--- config.mk ---
export PLATFORM = asap7
export DESIGN_NAME = song_sequencer_flat
export DESIGN_NICKNAME = d
export VERILOG_FILES = /design/src/rtl/song_sequencer_if.sv /design/src/rtl/song_sequencer.sv /design/src/flat_wrapper.sv
export SDC_FILE = /design/constraint.sdc
export NUM_CORES = 1
export LEC_CHECK = 0
export BUFFER_PORTS_ARGS = -buffer_cell BUFx2_ASAP7_75t_R
export CORE_UTILIZATION = 60
export CORNER = TC
export CTS_CLUSTER_DIAMETER = 10
export DETAILED_ROUTE_END_ITERATION = 7
export GPL_TIMING_DRIVEN = 0
export PLACE_DENSITY = 0.87
export RECOVER_POWER = 100
export SETUP_SLACK_MARGIN = 30.0
export SYNTH_ARGS = -nofsm -noshare
export SYNTH_HDL_FRONTEND = slang
export SYNTH_SLANG_ARGS = --single-unit
--- constraint.sdc ---
# times in ps, capacitances in fF
create_clock -name clk -period 610 [get_ports clk]
set_input_delay 183 -clock clk [delete_from_list [all_inputs] [get_ports clk]]
set_output_delay 183 -clock clk [all_outputs]
set_load 0.5 [all_outputs]
--- src/rtl/song_sequencer_if.sv ---
// song_sequencer_if: player, ROM and tone-generator signals of song_sequencer; beat_count exists only with BEAT_CNT_EN
interface song_sequencer_if #(
    parameter int ADDR_W = 9
);
    logic [3:0]        mode;
    logic              beat_tick;
    logic [7:0]        rom_data;
    logic [ADDR_W-1:0] rom_addr;
    logic [7:0]        note;
    logic              note_valid;
    logic              ending_sign;
`ifdef BEAT_CNT_EN
    logic [9:0]        beat_count;
    modport master (output mode, beat_tick, rom_data, input rom_addr, note, note_valid, ending_sign, beat_count);
    modport slave (input mode, beat_tick, rom_data, output rom_addr, note, note_valid, ending_sign, beat_count);
`else
    modport master (output mode, beat_tick, rom_data, input rom_addr, note, note_valid, ending_sign);
    modport slave (input mode, beat_tick, rom_data, output rom_addr, note, note_valid, ending_sign);
`endif
endinterface

--- src/rtl/song_sequencer.sv ---
// song_sequencer: steps through a song ROM one note per beat with pause/resume and end-of-song detection.
// Defining BEAT_CNT_EN adds a saturating count of notes played since the song started.
module song_sequencer #(
    parameter int         ADDR_W     = 9,
    parameter int         SONG2_BASE = 256,
    parameter int         SONG_LEN   = 256,
    parameter logic [7:0] END_CODE   = 8'hFF
) (
    input logic             clk,
    input logic             rst_n,
    song_sequencer_if.slave bus
);
    typedef enum logic [2:0] {IDLE, FETCH, LATCH, PLAY, PAUSED, DONE} state_t;
    localparam logic [ADDR_W-1:0] BASE2 = ADDR_W'(SONG2_BASE);
    localparam logic [ADDR_W-1:0] LAST1 = ADDR_W'(SONG_LEN - 1);
    localparam logic [ADDR_W-1:0] LAST2 = ADDR_W'(SONG2_BASE + SONG_LEN - 1);
    state_t            state_q, state_d;
    logic [ADDR_W-1:0] addr_q, addr_d;
    logic [7:0]        note_q, note_d;
    logic              valid_q, valid_d;
    logic              end_q, end_d;
    logic              song_q, song_d;
    logic              m_sel, m_play, m_end, m_pause;
    assign m_sel   = bus.mode <= 4'd1;
    assign m_play  = bus.mode == 4'd2 || bus.mode == 4'd3;
    assign m_end   = bus.mode == 4'd4;
    assign m_pause = bus.mode >= 4'd5 && bus.mode <= 4'd8;
    // Next state, address and note; mode requests outrank beat_tick, and the last slot ends the song instead of advancing
    always_comb begin
        state_d = state_q;
        addr_d  = addr_q;
        note_d  = note_q;
        valid_d = valid_q;
        end_d   = 1'b0;
        song_d  = song_q;
        case (state_q)
            IDLE: begin
                if (m_play) begin
                    state_d = FETCH;
                    song_d  = bus.mode[0];
                    addr_d  = bus.mode[0] ? BASE2 : '0;
                end else if (m_end) begin
                    state_d = DONE;
                end
            end
            PAUSED: state_d = m_sel ? IDLE : m_end ? DONE : m_play ? FETCH : PAUSED;
            DONE: state_d = m_sel ? IDLE : DONE;
            default: begin
                if (m_sel) begin
                    state_d = IDLE;
                end else if (m_end) begin
                    state_d = DONE;
                end else if (m_pause) begin
                    state_d = PAUSED;
                end else if (state_q == FETCH) begin
                    state_d = LATCH;
                end else if (state_q == LATCH) begin
                    state_d = bus.rom_data == END_CODE ? DONE : PLAY;
                    end_d   = bus.rom_data == END_CODE;
                    note_d  = bus.rom_data;
                    valid_d = 1'b1;
                end else if (bus.beat_tick) begin
                    if (addr_q == (song_q ? LAST2 : LAST1)) begin
                        state_d = DONE;
                        end_d   = 1'b1;
                    end else begin
                        state_d = FETCH;
                        addr_d  = addr_q + ADDR_W'(1);
                    end
                end
            end
        endcase
        if (state_d == IDLE) addr_d = '0;
        if (state_d == IDLE || state_d == PAUSED || state_d == DONE) begin
            note_d  = '0;
            valid_d = 1'b0;
        end
    end
    // State and registered outputs
    always_ff @(posedge clk) begin
        if (!rst_n) begin
            state_q <= IDLE;
            addr_q  <= '0;
            note_q  <= '0;
            valid_q <= 1'b0;
            end_q   <= 1'b0;
            song_q  <= 1'b0;
        end else begin
            state_q <= state_d;
            addr_q  <= addr_d;
            note_q  <= note_d;
            valid_q <= valid_d;
            end_q   <= end_d;
            song_q  <= song_d;
        end
    end
    assign bus.rom_addr    = addr_q;
    assign bus.note        = note_q;
    assign bus.note_valid  = valid_q;
    assign bus.ending_sign = end_q;
`ifdef BEAT_CNT_EN
    logic [9:0] cnt_q, cnt_d;
    // Count notes entering PLAY, saturating at 1023; cleared whenever the player goes idle
    always_comb begin
        cnt_d = state_d == IDLE ? '0 : (state_q == LATCH && state_d == PLAY && cnt_q != 10'd1023) ? cnt_q + 10'd1 : cnt_q;
    end
    // Beat counter register
    always_ff @(posedge clk) begin
        cnt_q <= rst_n ? cnt_d : '0;
    end
    assign bus.beat_count = cnt_q;
`endif
endmodule

--- src/flat_wrapper.sv ---
// flat-port wrapper written by rule: the top's interface ports become plain ports
module song_sequencer_flat 
#(
    parameter int         ADDR_W     = 9,
    parameter int         SONG2_BASE = 256,
    parameter int         SONG_LEN   = 256,
    parameter logic [7:0] END_CODE   = 8'hFF
)
  (clk, rst_n, bus_mode, bus_beat_tick, bus_rom_data, bus_rom_addr, bus_note, bus_note_valid, bus_ending_sign);
  song_sequencer_if #(.ADDR_W(ADDR_W)) bus_i ();
  input logic clk;
  input logic rst_n;
  input wire logic [$bits(bus_i.mode)-1:0] bus_mode;
  input wire logic [$bits(bus_i.beat_tick)-1:0] bus_beat_tick;
  input wire logic [$bits(bus_i.rom_data)-1:0] bus_rom_data;
  output wire logic [$bits(bus_i.rom_addr)-1:0] bus_rom_addr;
  output wire logic [$bits(bus_i.note)-1:0] bus_note;
  output wire logic [$bits(bus_i.note_valid)-1:0] bus_note_valid;
  output wire logic [$bits(bus_i.ending_sign)-1:0] bus_ending_sign;
  assign bus_i.mode = bus_mode;
  assign bus_i.beat_tick = bus_beat_tick;
  assign bus_i.rom_data = bus_rom_data;
  assign bus_rom_addr = bus_i.rom_addr;
  assign bus_note = bus_i.note;
  assign bus_note_valid = bus_i.note_valid;
  assign bus_ending_sign = bus_i.ending_sign;
  song_sequencer #(.ADDR_W(ADDR_W), .SONG2_BASE(SONG2_BASE), .SONG_LEN(SONG_LEN), .END_CODE(END_CODE)) u_core (.clk(clk), .rst_n(rst_n), .bus(bus_i));
endmodule
==> flow_summary.html <==
<table>
<tr><th>Metric</th><th>Value</th></tr>
<tr><th colspan="2">Run status</th></tr>
<tr><td>Result of the run</td><td>completed</td></tr>
<tr><th colspan="2">Clocking</th></tr>
<tr><td>Bufs on Longest Clock Path</td><td>2</td></tr>
<tr><td>TritonCTS clock tree</td><td>done</td></tr>
<tr><td>Number of gates resized after cts</td><td>0</td></tr>
<tr><td>H-tree depth reported by CTS</td><td>1</td></tr>
<tr><td>Number of CTS-inserted buffers</td><td>3</td></tr>
<tr><td>Hold buffers post-CTS</td><td>0</td></tr>
<tr><td>Clock latency on the worst-skew pair</td><td>50 ps</td></tr>
<tr><td>Sinks on the clock net</td><td>23</td></tr>
<tr><td>Root buf cell</td><td>BUFx2</td></tr>
<tr><td>Clock Pin Slew Worst Setup and Hold Paths</td><td>41 ps</td></tr>
<tr><td>Post-CTS Setup Bufs</td><td>0</td></tr>
<tr><th colspan="2">Setup path</th></tr>
<tr><td>CP arrival</td><td>477 ps</td></tr>
<tr><td>Worst R2R End</td><td>u_core.bus.rom_addr[3]$_SDFFE_PP0P_</td></tr>
<tr><td>Endpoint required time on the critical path</td><td>660 ps</td></tr>
<tr><td>Worst setup EP type</td><td>flop</td></tr>
<tr><td>Register-to-register path setup slack</td><td>272 ps</td></tr>
<tr><td>Critical path capture point</td><td>u_core.bus.rom_addr[3]$_SDFFE_PP0P_</td></tr>
<tr><td>Critical path launch point</td><td>bus_mode[1]</td></tr>
<tr><td>Worst r2r src</td><td>u_core.state_q[0]$_SDFF_PN0_</td></tr>
<tr><td>R2R depth</td><td>8</td></tr>
<tr><td>CP Launch Type</td><td>input pin</td></tr>
<tr><td>Crit path kind</td><td>input pin to flop</td></tr>
<tr><td>Maximum fanout count along the critical path</td><td>9</td></tr>
<tr><th colspan="2">Global route</th></tr>
<tr><td>Pin count of the biggest net entering global routing</td><td>15</td></tr>
<tr><td>M2 Usage GRT</td><td>18.9%</td></tr>
<tr><td>M4 track demand over resource</td><td>1.82%</td></tr>
<tr><td>Wire length of the first global-routing pass</td><td>717 µm</td></tr>
<tr><td>Aggregate global routing overflow</td><td>0</td></tr>
<tr><td>Busiest metal layer after global routing</td><td>M2</td></tr>
<tr><td>GR Layer Usage M3</td><td>17.0%</td></tr>
<tr><td>Overall fraction of global-route tracks in use</td><td>8.30%</td></tr>
<tr><td>Via count of the first global-routing pass</td><td>1,697</td></tr>
<tr><th colspan="2">Timing</th></tr>
<tr><td>Setup total negative slack</td><td>0 ps</td></tr>
<tr><td>Worst-case headroom to the max-slew limit</td><td>79.1%</td></tr>
<tr><td>Tmin final</td><td>427 ps</td></tr>
<tr><td>Final number of hold-violating endpoints</td><td>0</td></tr>
<tr><td>Worst Clk Skew</td><td>4.94 ps</td></tr>
<tr><td>RSZ-0062 raised after global routing</td><td>false</td></tr>
<tr><td>Max-slew violation count</td><td>0</td></tr>
<tr><td>Final clock period utilization by the worst path</td><td>70.1%</td></tr>
<tr><td>Setup violation total in the final timing report</td><td>0</td></tr>
<tr><td>Max Clock Freq</td><td>2340 MHz</td></tr>
<tr><td>Transition time at the pin with the least slew margin</td><td>66.8 ps</td></tr>
<tr><th colspan="2">Routing</th></tr>
<tr><td>Violation count after the first detailed-routing iteration</td><td>28</td></tr>
<tr><td>Post-route DRC</td><td>0</td></tr>
<tr><td>Drt first pass iters</td><td>3</td></tr>
<tr><td>Antenna violation net count after detailed routing</td><td>0</td></tr>
<tr><td>Total detailed-routing wirelength</td><td>434 µm</td></tr>
<tr><td>Mean number of vias per cell</td><td>6.80</td></tr>
<tr><td>Routed via count</td><td>1,810</td></tr>
<tr><td>Routed wirelength normalized by instance count</td><td>1.63 µm</td></tr>
<tr><th colspan="2">Placement</th></tr>
<tr><td>Count of buffers inserted at the top-level ports</td><td>32</td></tr>
<tr><td>Post-placement cell count</td><td>262</td></tr>
<tr><td>DP Wirelength</td><td>345 µm</td></tr>
<tr><td>Post-detailed-placement cell area</td><td>25.3 µm²</td></tr>
<tr><td>Placer Congestion</td><td>0.494</td></tr>
<tr><th colspan="2">Synth</th></tr>
<tr><td>Mean area per synthesized cell</td><td>0.115 µm²</td></tr>
<tr><td>Count of mapped cells out of synthesis</td><td>188</td></tr>
<tr><td>Fraction of post-synthesis cell area in the top cell type by area</td><td>30.9%</td></tr>
<tr><td>Count of cell types in the netlist</td><td>28</td></tr>
<tr><td>Commonest cells post-synth</td><td>37 x AND3x1, 29 x INVx1, 23 x DFFHQNx1</td></tr>
<tr><td>Most repeated cell in the gate-level netlist after synthesis</td><td>AND3x1</td></tr>
<tr><td>Synthesized Nets</td><td>203</td></tr>
<tr><td>Synthesized area</td><td>21.7 µm²</td></tr>
<tr><td>Top cell type by total area after synthesis</td><td>DFFHQNx1</td></tr>
<tr><td>Yosys warnings</td><td>1</td></tr>
<tr><td>Register bit count reported by yosys</td><td>23</td></tr>
<tr><td>Sequential element share of the synthesized area</td><td>30.9%</td></tr>
<tr><td>Primary flip-flop cell chosen by synthesis mapping</td><td>DFFHQNx1</td></tr>
<tr><td>Fraction of registers with async set/reset</td><td>0%</td></tr>
<tr><td>Main area contributors after synthesis</td><td>DFFHQNx1 31%, AND3x1 15%, INVx1 5.8%, AO21x1 5.6%, OA211x2 3.8%</td></tr>
<tr><th colspan="2">Die</th></tr>
<tr><td>Effective utilization at floorplan</td><td>64.5%</td></tr>
<tr><td>Floorplan die height</td><td>8.02 µm</td></tr>
<tr><td>Placeable core region</td><td>33.7 µm²</td></tr>
<tr><td>Row cnt</td><td>21</td></tr>
<tr><td>Area of the die</td><td>64.2 µm²</td></tr>
<tr><td>Ports</td><td>34</td></tr>
<tr><td>Chip width</td><td>8.02 µm</td></tr>
<tr><th colspan="2">Min path</th></tr>
<tr><td>HP Class</td><td>flop to flop</td></tr>
<tr><th colspan="2">Layout</th></tr>
<tr><td>Share of cells above drive strength 1</td><td>35.3%</td></tr>
<tr><td>Layout Cells excl Fill</td><td>266</td></tr>
<tr><td>Fill cells</td><td>192</td></tr>
<tr><td>Post-Layout Inst Area</td><td>25.9 µm²</td></tr>
<tr><td>P&amp;R area growth vs syn</td><td>19.1%</td></tr>
<tr><td>Storage cell area</td><td>6.71 µm²</td></tr>
<tr><td>Count of nets after finishing</td><td>240</td></tr>
<tr><td>Number of diodes added for antenna fixing</td><td>0</td></tr>
<tr><td>Combined area of the multi-input logic cells</td><td>12.8 µm²</td></tr>
<tr><th colspan="2">Power</th></tr>
<tr><td>Switching power summed over all nets</td><td>26.9 µW</td></tr>
<tr><td>Sw Share</td><td>26.1%</td></tr>
<tr><td>Static Leakage</td><td>25.6 nW</td></tr>
<tr><td>Power density over the cells</td><td>3990 mW/mm²</td></tr>
<tr><td>Peak VDD IR</td><td>1630 µV</td></tr>
<tr><td>Clk pwr share</td><td>34.7%</td></tr>
<tr><td>Share of power burned in combinational logic</td><td>21.0%</td></tr>
<tr><td>Sequential Power Share</td><td>44.3%</td></tr>
<tr><td>Pint</td><td>76.3 µW</td></tr>
<tr><th colspan="2">Job</th></tr>
<tr><td>Number of maximum-capacitance constraint violations</td><td>0</td></tr>
</table>
[power by group through the flow]
stage                     clock network, mW  registers, mW  logic, mW
final                                0.0358         0.0457     0.0216
after global routing                 0.0372         0.0458     0.0224
after CTS                            0.0361         0.0457     0.0219
after detailed placement                  0         0.0478     0.0219
after global placement                    0         0.0478     0.0214
after floorplan                           0         0.0478     0.0174
[placed cells by master, fill, tap and decap left out, types with 2 or more instances in the layout]
master and count:
BUFx2 41, OA21x2 6, AO32x1 3, AO221x1 2, OAI21x1 3, AOI21x1 5, OA211x2 7, NOR2x1 4
OR2x2 3, AO21x1 14, INVx1 29, OR3x1 6, AND3x1 37, AND4x1 4, NAND2x1 8, OR4x1 4
AND2x2 8, BUFx6f 3, XNOR2x2 4, AND4x2 2, DFFHQNx1 23
[critical path, cell delays in order]
cell and delay, ps:
BUFx2 24, OR3x1 36, OA211x2 41, OA31x2 32, OA211x2 37, OR5x1 47
BUFx2 31, OA211x2 43
[per-layer routing]
metal,vias to the layer above,routed length (µm)
M7,-,0
M2,930,164
M4,24,37
M1,729,-
M5,0,17
M3,127,215
M6,0,0
[registers in the layout, indices dropped and copies added, names as in the netlist]
name                    flops
u_core.bus.ending_sign      1
u_core.bus.note_valid       1
u_core.bus.note             8
u_core.state_q              3
u_core.bus.rom_addr         9
u_core.song_q               1
[through the flow]
step                      setup slack, ps  power (mW)  utilization (%)  hold slack, ps
after floorplan                       155      0.0652                -            66.9
after global placement                139      0.0692             75.0            68.5
after detailed placement              137      0.0697             75.0            70.4
after CTS                             194       0.104             77.0            68.6
after global routing                  180       0.105             76.8            71.1
final                                 183       0.103             76.8            68.3
[worst min-delay path by stage]
stage	depth (start not counted)	to	from	slack, ps
after global routing	2	u_core.bus.rom_addr[7]$_SDFFE_PP0P_	u_core.bus.rom_addr[7]$_SDFFE_PP0P_	71
final	2	u_core.bus.rom_addr[7]$_SDFFE_PP0P_	u_core.bus.rom_addr[7]$_SDFFE_PP0P_	68
after floorplan	2	u_core.bus.rom_addr[7]$_SDFFE_PP0P_	u_core.bus.rom_addr[7]$_SDFFE_PP0P_	67
after global placement	2	u_core.bus.rom_addr[7]$_SDFFE_PP0P_	u_core.bus.rom_addr[7]$_SDFFE_PP0P_	68
after detailed placement	2	u_core.bus.rom_addr[7]$_SDFFE_PP0P_	u_core.bus.rom_addr[7]$_SDFFE_PP0P_	70
after CTS	2	u_core.bus.rom_addr[7]$_SDFFE_PP0P_	u_core.bus.rom_addr[7]$_SDFFE_PP0P_	69
[cell families (layout without fill, tap and decap cells)]
kind of cell              count (synthesis)  count (layout)  synth area share [%]
DFF                                      23              23                  30.9
and+or+nand+nor                          80              80                  34.0
AOI/OAI and AO/OA                        42              42                  21.2
xor gates and xnor gates                  5               5                  3.69
buffers and inverters                    38              74                  10.2
[layout make-up]
| cell class | count | share of cell area (%) |
|---|---|---|
| Clock buffer | 4 | 2.54 |
| Inverter | 29 | 4.91 |
| Buffer | 9 | 3.38 |
| Multi-Input combinational cell | 127 | 49.5 |
| Tap cell | 42 | 4.74 |
| Timing Repair Buffer | 32 | 9.02 |
| Sequential cell | 23 | 25.9 |
Power figures use the tool's default switching activity.
